File: src/rtl/post_pack_writer.sv
// rtl/post_pack_writer.sv - packs post-process byte pairs into output words and queues them for write-back
//
// Collects the four per-group byte pairs coming out of the BN/act/quant stage,
// packs them into one 8*DATA_WIDTH_O-bit word, tags it with its feature-map
// address and queues it in a small FIFO that drains over a valid/ready port.
//
// Ports
//   clk, rst            clock, synchronous active-high reset
//   start               1-cycle pulse in IDLE: latch geometry/base, clear counters
//   width_out           output map columns-1
//   height_out          output map rows-1
//   base_addr           address of word 0
//   en_in[3:0]          per-group load strobes: [0]=b01 [1]=b23 [2]=b45 [3]=b67
//   din0_*/din1_*       bn0/bn1 bytes for each group
//   almost_full         free FIFO entries <= AFULL_MARGIN
//   wr_valid/wr_ready   write-back handshake
//   wr_addr/wr_data     head-of-FIFO address and word
//   busy                layer in progress
//   done                1-cycle pulse once the last word has left the FIFO
//   err_overflow        sticky: group double-write or word dropped on full FIFO

module post_pack_writer #(
    parameter int DATA_WIDTH_O = 8,
    parameter int FIFO_DEPTH   = 16,
    parameter int ADDR_WIDTH   = 20,
    parameter int AFULL_MARGIN = 4
) (
    input  logic                      clk,
    input  logic                      rst,
    input  logic                      start,
    input  logic [7:0]                width_out,
    input  logic [9:0]                height_out,
    input  logic [ADDR_WIDTH-1:0]     base_addr,
    input  logic [3:0]                en_in,
    input  logic [DATA_WIDTH_O-1:0]   din0_b01,
    input  logic [DATA_WIDTH_O-1:0]   din0_b23,
    input  logic [DATA_WIDTH_O-1:0]   din0_b45,
    input  logic [DATA_WIDTH_O-1:0]   din0_b67,
    input  logic [DATA_WIDTH_O-1:0]   din1_b01,
    input  logic [DATA_WIDTH_O-1:0]   din1_b23,
    input  logic [DATA_WIDTH_O-1:0]   din1_b45,
    input  logic [DATA_WIDTH_O-1:0]   din1_b67,
    output logic                      almost_full,
    output logic                      wr_valid,
    input  logic                      wr_ready,
    output logic [ADDR_WIDTH-1:0]     wr_addr,
    output logic [8*DATA_WIDTH_O-1:0] wr_data,
    output logic                      busy,
    output logic                      done,
    output logic                      err_overflow
);

    localparam int WORD_W = 8 * DATA_WIDTH_O;
    localparam int PTR_W  = $clog2(FIFO_DEPTH);
    localparam int CNT_W  = PTR_W + 1;
    // (255+1)*(1023+1) words needs 19 bits of index
    localparam int IDX_W  = 19;
    localparam int ENT_W  = ADDR_WIDTH + WORD_W;
    localparam logic [CNT_W-1:0] AF_LEVEL   = CNT_W'(FIFO_DEPTH - AFULL_MARGIN);
    localparam logic [CNT_W-1:0] FULL_LEVEL = CNT_W'(FIFO_DEPTH);

    typedef enum logic [1:0] {
        S_IDLE  = 2'd0,
        S_RUN   = 2'd1,
        S_DRAIN = 2'd2
    } state_t;

    state_t state_q, state_d;

    logic [DATA_WIDTH_O-1:0] din0_a [4];
    logic [DATA_WIDTH_O-1:0] din1_a [4];

    assign din0_a[0] = din0_b01;
    assign din0_a[1] = din0_b23;
    assign din0_a[2] = din0_b45;
    assign din0_a[3] = din0_b67;
    assign din1_a[0] = din1_b01;
    assign din1_a[1] = din1_b23;
    assign din1_a[2] = din1_b45;
    assign din1_a[3] = din1_b67;

    logic [3:0]              stg_v_q, stg_v_d;
    logic [3:0]              stg_ld;
    logic [3:0]              stg_dbl;
    logic [DATA_WIDTH_O-1:0] stg0_q [4];
    logic [DATA_WIDTH_O-1:0] stg1_q [4];

    logic [IDX_W-1:0]        idx_q, idx_d;
    logic [IDX_W-1:0]        tot_m1_q, tot_m1_d;
    logic [ADDR_WIDTH-1:0]   base_q, base_d;

    logic [ENT_W-1:0]        mem_q [FIFO_DEPTH];
    logic [PTR_W-1:0]        wptr_q, wptr_d;
    logic [PTR_W-1:0]        rptr_q, rptr_d;
    logic [CNT_W-1:0]        cnt_q, cnt_d;
    logic                    err_q, err_d;

    logic                    start_ok;
    logic                    in_run;
    logic                    push;
    logic                    last_word;
    logic                    load_ok;
    logic                    fifo_full;
    logic                    fifo_empty;
    logic                    do_pop;
    logic                    do_write;
    logic                    drop;
    logic [WORD_W-1:0]       word_data;
    logic [ADDR_WIDTH-1:0]   word_addr;
    logic [ENT_W-1:0]        head;

    assign word_data = {stg1_q[3], stg0_q[3], stg1_q[2], stg0_q[2],
                        stg1_q[1], stg0_q[1], stg1_q[0], stg0_q[0]};
    assign word_addr = base_q + ADDR_WIDTH'(idx_q);

    // Staging, counters and FIFO bookkeeping
    always_comb begin
        start_ok   = (state_q == S_IDLE) && start;
        in_run     = (state_q == S_RUN);
        // A complete staging set is pushed in the cycle after it fills; that same
        // cycle may already load the next word's groups.
        push       = in_run && (stg_v_q == 4'hF);
        last_word  = (idx_q == tot_m1_q);
        // Nothing past the final word of the layer may be staged.
        load_ok    = in_run && !(push && last_word);
        fifo_full  = (cnt_q == FULL_LEVEL);
        fifo_empty = (cnt_q == '0);
        do_pop     = !fifo_empty && wr_ready;
        // On a full FIFO the word still fits if the head leaves this cycle.
        do_write   = push && (!fifo_full || do_pop);
        drop       = push && fifo_full && !do_pop;

        stg_ld  = '0;
        stg_dbl = '0;
        for (int k = 0; k < 4; k++) begin
            stg_ld[k]  = load_ok && en_in[k] && (push || !stg_v_q[k]);
            stg_dbl[k] = load_ok && en_in[k] && !push && stg_v_q[k];
        end

        stg_v_d = (push ? 4'h0 : stg_v_q) | stg_ld;
        if (start_ok) begin
            stg_v_d = 4'h0;
        end

        base_d   = start_ok ? base_addr : base_q;
        tot_m1_d = tot_m1_q;
        if (start_ok) begin
            tot_m1_d = (IDX_W'(width_out) + IDX_W'(1)) * (IDX_W'(height_out) + IDX_W'(1))
                       - IDX_W'(1);
        end

        // The index advances even when the word is dropped so later addresses stay right.
        idx_d = idx_q;
        if (start_ok) begin
            idx_d = '0;
        end else if (push) begin
            idx_d = idx_q + IDX_W'(1);
        end

        wptr_d = do_write ? wptr_q + PTR_W'(1) : wptr_q;
        rptr_d = do_pop   ? rptr_q + PTR_W'(1) : rptr_q;

        cnt_d = cnt_q;
        case ({do_write, do_pop})
            2'b10:   cnt_d = cnt_q + CNT_W'(1);
            2'b01:   cnt_d = cnt_q - CNT_W'(1);
            default: cnt_d = cnt_q;
        endcase

        err_d = err_q | (|stg_dbl) | drop;
    end

    // FSM next state and done
    always_comb begin
        state_d = state_q;
        done    = 1'b0;
        case (state_q)
            S_IDLE: begin
                if (start) begin
                    state_d = S_RUN;
                end
            end
            S_RUN: begin
                if (push && last_word) begin
                    state_d = S_DRAIN;
                end
            end
            S_DRAIN: begin
                if (fifo_empty) begin
                    state_d = S_IDLE;
                    done    = 1'b1;
                end
            end
            default: state_d = S_IDLE;
        endcase
    end

    always_ff @(posedge clk) begin
        if (rst) begin
            state_q  <= S_IDLE;
            stg_v_q  <= '0;
            idx_q    <= '0;
            tot_m1_q <= '0;
            base_q   <= '0;
            wptr_q   <= '0;
            rptr_q   <= '0;
            cnt_q    <= '0;
            err_q    <= 1'b0;
            for (int k = 0; k < 4; k++) begin
                stg0_q[k] <= '0;
                stg1_q[k] <= '0;
            end
        end else begin
            state_q  <= state_d;
            stg_v_q  <= stg_v_d;
            idx_q    <= idx_d;
            tot_m1_q <= tot_m1_d;
            base_q   <= base_d;
            wptr_q   <= wptr_d;
            rptr_q   <= rptr_d;
            cnt_q    <= cnt_d;
            err_q    <= err_d;
            for (int k = 0; k < 4; k++) begin
                if (stg_ld[k]) begin
                    stg0_q[k] <= din0_a[k];
                    stg1_q[k] <= din1_a[k];
                end
            end
        end
    end

    // Storage array carries no reset; entries are only visible once written.
    always_ff @(posedge clk) begin
        if (do_write) begin
            mem_q[wptr_q] <= {word_addr, word_data};
        end
    end

    assign head         = mem_q[rptr_q];
    assign wr_valid     = !fifo_empty;
    assign wr_data      = wr_valid ? head[WORD_W-1:0] : '0;
    assign wr_addr      = wr_valid ? head[ENT_W-1:WORD_W] : '0;
    assign almost_full  = (cnt_q >= AF_LEVEL);
    assign busy         = (state_q != S_IDLE);
    assign err_overflow = err_q;

endmodule

File: config.mk
export PLATFORM = ihp-sg13g2
export DESIGN_NAME = post_pack_writer
export DESIGN_NICKNAME = d
export VERILOG_FILES = /design/src/rtl/post_pack_writer.sv
export SDC_FILE = /design/constraint.sdc
export NUM_CORES = 1
export LEC_CHECK = 0
export BUFFER_PORTS_ARGS = -buffer_cell sg13g2_buf_4
export CAP_MARGIN = 25
export CORE_ASPECT_RATIO = 0.8
export CORE_MARGIN = 18
export CORE_UTILIZATION = 50
export CTS_CLUSTER_SIZE = 7
export DETAILED_ROUTE_END_ITERATION = 7
export PLACE_DENSITY = 0.69
export REMOVE_ABC_BUFFERS = 1
export SYNTH_ARGS = -nofsm -noshare
export SYNTH_HDL_FRONTEND = slang
export SYNTH_SLANG_ARGS = --single-unit
File: constraint.sdc
create_clock -name clk -period 8.3 [get_ports clk]
set_input_delay 0.415 -clock clk [delete_from_list [all_inputs] [get_ports clk]]
set_output_delay 0.415 -clock clk [all_outputs]
set_load 0.005 [all_outputs]
==> results of run 1 <==
cell type report:
cell class              instances  area (sq um)  share of cell area
flip-flops and latches       1489         72900               0.452
multi-input cells            3802         56600               0.351
clock buffers                 273         12400              0.0768
tie cells                    1489         10800              0.0670
repair buffers                914          8210              0.0509
inverters                      53           299             0.00186
clock inverters                 1          7.26           0.0000450
kinds of logic after synthesis:
group                  after synthesis  synth area share
buffers and inverters              814            0.0490
multiplexers                      1464             0.257
AO/OA/AOI/OAI                      805            0.0573
XOR/XNOR                           221            0.0235
other                                1         0.0000533
AND/OR/NAND/NOR                   1312            0.0780
flip-flops                        1489             0.535
worst paths after layout:
check	from	to	slack (ps)
max	height_out[3]	tot_m1_q[16]$_SDFFE_PP0P_	4080
min	din0_b45[5]	stg0_q[2][5]$_SDFFCE_PN0P_	150
max reg2reg	idx_q[0]$_SDFFE_PP0P_	mem_q[2][83]$_DFFE_PP_	4380
min reg2reg	mem_q[0][82]$_DFFE_PP_	mem_q[0][82]$_DFFE_PP_	280
worst max-delay path: cells and delay by family:
kind | cells | cell delay, ps
compound gates | 12 | 2090
xor+xnor | 2 | 470
buf+inv | 3 | 470
simple gates | 6 | 1040
stage by stage:
step	cells	hold WS, ps
2_1_floorplan	6833	262
3_3_place_gp	7732	271
3_5_place_dp	7732	277
4_1_cts	8021	0.0635
5_1_grt	8021	15.1
6_report	8021	145
sequential cells by signal (all words and copies together), names as in the netlist, named ones only:
signal        flops
mem_q          1344
stg0_q           32
stg1_q           32
base_q           20
idx_q            19
tot_m1_q         18
cnt_q             5
rptr_q            4
stg_v_q           4
wptr_q            4
state_q           2
err_overflow      1
where the power goes:
part           total, mW  internal (mW)  switching, mW
Combinational       1.07          0.405          0.660
Clock               7.07           4.77           2.29
Sequential          9.81           9.78         0.0283
layer usage:
layer,global-route usage,vias to the layer above,part of all wire
Metal1,-,25500,-
Metal2,0.252,23100,0.51
Metal3,0.182,857,0.46
Metal4,0.00192,43,0.022
Metal5,0,-,0.00096
layout by cell type, fill, tap and decap left out, types with 61 or more instances in the layout:
cell type and instances:
nand2_1 676, xnor2_1 160, o21ai_1 471, mux2_1 1043, and2_1 124, nand3_1 72
dfrbpq_1 1489, buf_4 198, a21oi_1 201, buf_16 273, tiehi 1489, mux4_1 421
xor2_1 61, buf_1 701, nor2_1 217
cell usage after synthesis (31+ instances only):
| library cell | count |
|---|---|
| a21oi_1 | 201 |
| buf_2 | 70 |
| nor3_1 | 50 |
| mux2_1 | 1043 |
| mux4_1 | 421 |
| buf_1 | 639 |
| nand4_1 | 37 |
| a21o_1 | 31 |
| a221oi_1 | 49 |
| dfrbpq_1 | 1489 |
| nand3_1 | 72 |
| inv_1 | 49 |
| xor2_1 | 61 |
| nand2_1 | 676 |
| and2_1 | 124 |
| a22oi_1 | 45 |
| o21ai_1 | 471 |
| xnor2_1 | 160 |
| nor2_1 | 217 |
==> impl_results.md, run 1 <==
- Synth unique cells: 38
- Final-report max-slew violation count: 0
- DR pass1 iterations: 8
- Fin. Hold Viols: 0
- RePlAce Congestion: 0.524
- Vias: 49600
- Dpl ws: 3740 ps
- Routed wl Metal3: 123000 microns
- WL final: 265000 microns
- WHS Path Cells: 3
- Total power: 17.9 mW
- Final net count: 8121
- Final setup TNS: 0 ps
- Detailed Place HPWL: 199000 microns
- Wire length of the first global-routing pass: 400000 microns
- Max_cap viols: 0
- CTS max path bufs: 4
- Static leakage: 7960 nW
- Effective utilization at floorplan: 0.502
- Crit Path Category: primary input to flop
- # IOs: 199
- WL per Instance: 33.0 microns
- Final ANT Viol Nets: 0
- Max-fanout violation count: 1
- Final core occ: 0.595
- N_taps: 0
- Largest stage delay on the critical path: 340 ps
- Synth area leaders: dfrbpq_1 54%, mux2_1 14%, mux4_1 12%, nand2_1 3.6%, buf_1 3.4%
- Final setup margin: 4080 ps
- CP Launch Type: primary input
- Post_cts resized: 0
- Biggest area consumer among synthesized cells: dfrbpq_1
- Power Density: 111 nW/um^2
- Worst Path Arrival: 4520 ps
- CP endpoint kind: flop
- Worst skew pair latency: 450 ps
- Row Count: 123
- Post-synth top area share: 0.535
- Grt ovf: 0
- Final Cell Area: 161000 sq um
- Maximum clock frequency: 237 MHz
- Layout area overhead: 18.4%
- CTS tree: done
- Peak supply drop: 0.00316 V
- Largest net degree at the start of global routing: 17
- Worst min path class: primary input to flop
- Diodes inserted: 0
- DR WL Metal4: 5950 microns
- GRT Overall Usage: 0.107
- Port buffer count: 198
- CORE AREA: 271000 sq um
- Final setup vio count: 0
- DR DRC count: 0
- Number of global-route vias before repair: 53000
- Antenna violations before repair: 1
- # clock sinks: 1489
- Cts hold-fix bufs: 15
- Worst clock skew: 22.9 ps
- CTS Root Cell: buf_16
- Run status: complete, but fails checks
- Total clock buffers created by CTS: 262
- Mapped Cells: 6106
- Synthesized area: 136000 sq um
- Number of synthesized register bits: 1489
- Fill cell count: 13000
- Final worst path period share: 0.508
- Mapped Avg Cell Area: 22.3 sq um
- Metal2 WL: 136000 microns
- Reg2Reg Depth: 22
- CP Cell Sequence: buf_4, and4_1, buf_1, buf_1, nand3_1, nand2_1, a21oi_1, a221oi_1, xnor2_1, o21ai_1, a21oi_1, o21ai_1, a21o_1, nand2_1, a221oi_1, o21ai_1, or2_1, o21ai_1, a22oi_1, o21ai_1, xor2_1, nand2_1, a21oi_2
- Crit path max-delay cell type: a221oi_1
- Worst Path Required: 8610 ps
- Min cycle time layout: 4220 ps
- DR vias/cell: 6.18
- Die area: 312000 sq um
- Clock transition at path regs: 20 ps
- Die W: 620 microns
- Crit path top cell by count: o21ai_1
- RSZ-0062 raised after global routing: false
- CP Max Fanout: 8
- Main flop type after synthesis: dfrbpq_1
- Failing checks: max-fanout violations
- Post-synthesis sequential area ratio: 0.535
- Count of yosys warnings during synthesis: 1
- Worst Tran Pin Value: 1140 ps
- Max-slew headroom: 0.547
- Fraction of layout cells with a size suffix above 1: 0.0613
- Postcts setup bufs: 0
- Htree depth: 5
- Dpl cell area: 149000 sq um
- Starting DRC count in detailed routing: 2462
- DIE HEIGHT: 503 microns
No activity file was read; power rests on OpenSTA's default activity.
==> run 2: changes to the inputs <==
--- a/config.mk
+++ b/config.mk
@@ -5,6 +5,7 @@
 export SDC_FILE = /design/constraint.sdc
 export NUM_CORES = 1
 export LEC_CHECK = 0
+export ABC_AREA = 1
 export BUFFER_PORTS_ARGS = -buffer_cell sg13g2_buf_4
 export CAP_MARGIN = 25
 export CORE_ASPECT_RATIO = 0.8
@@ -12,7 +13,7 @@
 export CORE_UTILIZATION = 50
 export CTS_CLUSTER_SIZE = 7
 export DETAILED_ROUTE_END_ITERATION = 7
-export PLACE_DENSITY = 0.69
+export PLACE_DENSITY = 0.71
 export REMOVE_ABC_BUFFERS = 1
 export SYNTH_ARGS = -nofsm -noshare
 export SYNTH_HDL_FRONTEND = slang
==> constraint.sdc (replaced) <==
create_clock -name clk -period 3.64 [get_ports clk]
set_input_delay 0.182 -clock clk [delete_from_list [all_inputs] [get_ports clk]]
set_output_delay 0.182 -clock clk [all_outputs]
set_load 0.005 [all_outputs]
==> run 2 against run 1 <==
The flow still finishes with violations (max-fanout violations). Worst hold slack got worse by 7.6 ps. Largest cell class unchanged. Combinational power increased to 4.0 times the previous value. Non-clock buffer count increased by 472. Total power increased by 140%. Largest power group unchanged. Critical path depth increased by 13.
==> impl_results.md, run 2 <==
- Max_cap viols: 0
- Max-slew headroom: 0.689
- CTS tree: done
- Diodes inserted: 0
- Worst skew pair latency: 450 ps
- Post-synthesis sequential area ratio: 0.532
- Critical path's top delay family: simple AND/OR/NAND/NOR gates
- CTS max path bufs: 4
- Post-synth top area share: 0.532
- Max-fanout violation count: 1
- Row Count: 123
- Hold path start: wr_ready
- Fin. Hold Viols: 0
- Most frequent cells in the layout: 1489 x dfrbpq_1, 1489 x tiehi, 1476 x nand2_1, 1415 x o21ai_1, 1069 x nand3_1
- Synth unique cells: 36
- Grt ovf: 0
- Wire length of the first global-routing pass: 466000 microns
- CP Max Fanout: 7
- Final core occ: 0.613
- CTS Root Cell: buf_16
- Count of yosys warnings during synthesis: 1
- CP Launch Type: primary input
- Final ANT Viol Nets: 0
- Layout area overhead: 21.6%
- # IOs: 199
- DR vias/cell: 5.80
- Min cycle time layout: 3460 ps
- Fill cell count: 14300
- Starting DRC count in detailed routing: 3795
- WL final: 305000 microns
- Power Density: 258 nW/um^2
- Static leakage: 7490 nW
- Mapped Avg Cell Area: 15.0 sq um
- Largest register FFs: 1344
- Total clock buffers created by CTS: 262
- Number of global-route vias before repair: 67000
- Most common cell in the netlist: dfrbpq_1
- DR DRC count: 0
- DIE HEIGHT: 504 microns
- Final-report max-slew violation count: 0
- Crit path top cell by count: nand2_2
- Run status: complete, but fails checks
- WP buf/inv: 6
- Worst min path class: primary input to flop
- Dpl cell area: 153000 sq um
- Mapped Cells: 9118
- Largest stage delay on the critical path: 360 ps
- Effective utilization at floorplan: 0.504
- Top flop regs: mem_q (1344), stg0_q (32), stg1_q (32)
- GRT Overall Usage: 0.122
- Fraction of layout cells with a size suffix above 1: 0.0551
- N_taps: 0
- Die W: 621 microns
- Main flop type after synthesis: dfrbpq_1
- Clock transition at path regs: 20 ps
- Crit path max-delay cell type: dlygate4sd3_1
- Register bank with the most flops: mem_q
- Maximum clock frequency: 289 MHz
- DR pass1 iterations: 5
- Crit Path Category: primary input to flop
- Final setup vio count: 0
- Biggest area consumer among synthesized cells: dfrbpq_1
- Htree depth: 5
- Synthesized area: 137000 sq um
- Final Cell Area: 167000 sq um
- Peak supply drop: 0.0132 V
- Number of synthesized register bits: 1489
- Final worst path period share: 0.949
- Final net count: 11600
- Hold_ws: 138 ps
- # clock sinks: 1489
- Detailed Place HPWL: 230000 microns
- Die area: 313000 sq um
- RePlAce Congestion: 0.479
- CP endpoint kind: flop
- Synth area leaders: dfrbpq_1 53%, o21ai_1 9.4%, nand2_1 7.8%, nand3_1 7.1%, nand2b_1 6.5%
- Reg2reg start: idx_q[1]$_SDFFE_PP0P_
- Port buffer count: 198
- Largest net degree at the start of global routing: 17
- CP startpoint: width_out[0]
- Vias: 66500
- Synth cell count leaders: 1489 x dfrbpq_1, 1477 x nand2_1, 1415 x o21ai_1
- Worst clock skew: 14.7 ps
- Worst Tran Pin Value: 779 ps
- Worst Path Arrival: 3770 ps
- Failing checks: max-fanout violations
- Worst Path Required: 3960 ps
- Antenna violations before repair: 1
- CORE AREA: 272000 sq um
- WL per Instance: 26.6 microns
## run 2: cell types whose count changed after synthesis, sizes merged, moves of 48 or more
cell	delta
mux4	-421
buf	+48
xnor2	-85
inv	+463
nor2	+198
a21oi	+369
nand2b	+963
nand3	+997
o21ai	+944
and2	-108
nand2	+862
mux2	-1035
## run 2: layer usage
| metal | GRT usage | vias to the layer above | routed length [microns] |
|---|---|---|---|
| Metal5 | 0.0000747 | - | 211 |
| Metal2 | 0.284 | 30500 | 153000 |
| Metal4 | 0.00367 | 32 | 12000 |
| Metal3 | 0.206 | 1695 | 140000 |
| Metal1 | - | 34200 | - |
## run 2: path summary, 6_finish.rpt
check / end / slack (ps) / cells past startpoint
max: tot_m1_q[17]$_SDFFE_PP0P_ / 180 / 36
min: flop / 140 / 5
max reg2reg: mem_q[6][82]$_DFFE_PP_ / 380 / 31
min reg2reg: mem_q[15][43]$_DFFE_PP_ / 280 / 2
## run 2: worst reg2reg max path, delay by kind of cell (launching register included)
kind | cells | stage delay (ps)
and+or+nand+nor | 15 | 1210
AOI/OAI and AO/OA | 10 | 1090
buffers and inverters | 4 | 350
DFF | 1 | 250
xor gates and xnor gates | 2 | 250
## run 2: cells by family (layout without fill, tap and decap cells)
logic type,after synthesis,count (layout),synth area share
XOR/XNOR,140,140,0.0148
other,1,1489,0.0000530
flip-flops,1489,1489,0.532
multiplexers,8,8,0.00106
AO/OA/AOI/OAI,2043,2043,0.137
buffers and inverters,1325,2176,0.0657
AND/OR/NAND/NOR,4112,4112,0.249
## run 2: metrics by stage
step,std cells,setup TNS (ps),worst slack (ps),power (mW)
floorplan,9797,-1842040,-21120,25.5
global placement,11100,0,157,26.7
detailed placement,11100,0,74.5,26.8
CTS,11500,0,230,42.9
global route,11500,-12.1,-12.1,44.0
finish,11500,0,185,42.9
## run 2: power by group
| part | total (mW) | internal [mW] | switching [mW] |
|---|---|---|---|
| Combinational | 4.31 | 1.35 | 2.96 |
| Sequential | 22.4 | 22.3 | 0.0811 |
| Clock | 16.2 | 10.9 | 5.29 |
## run 2: final cells by class
type | count | area [sq um] | share of cell area
clock buffers | 273 | 12400 | 0.0743
clock inverters | 1 | 7.26 | 0.0000436
inverters | 516 | 2860 | 0.0171
multi-input cells | 6303 | 55100 | 0.331
flip-flops and latches | 1489 | 72900 | 0.438
tie cells | 1489 | 10800 | 0.0649
repair buffers | 1386 | 12500 | 0.0750
## run 2: what timing repair did
item	in CTS	in global routing
gates resized for setup	0	3
setup buffers	0	3
setup endpoints to repair	0	34
hold buffers	92	0
hold endpoints to repair	95	0
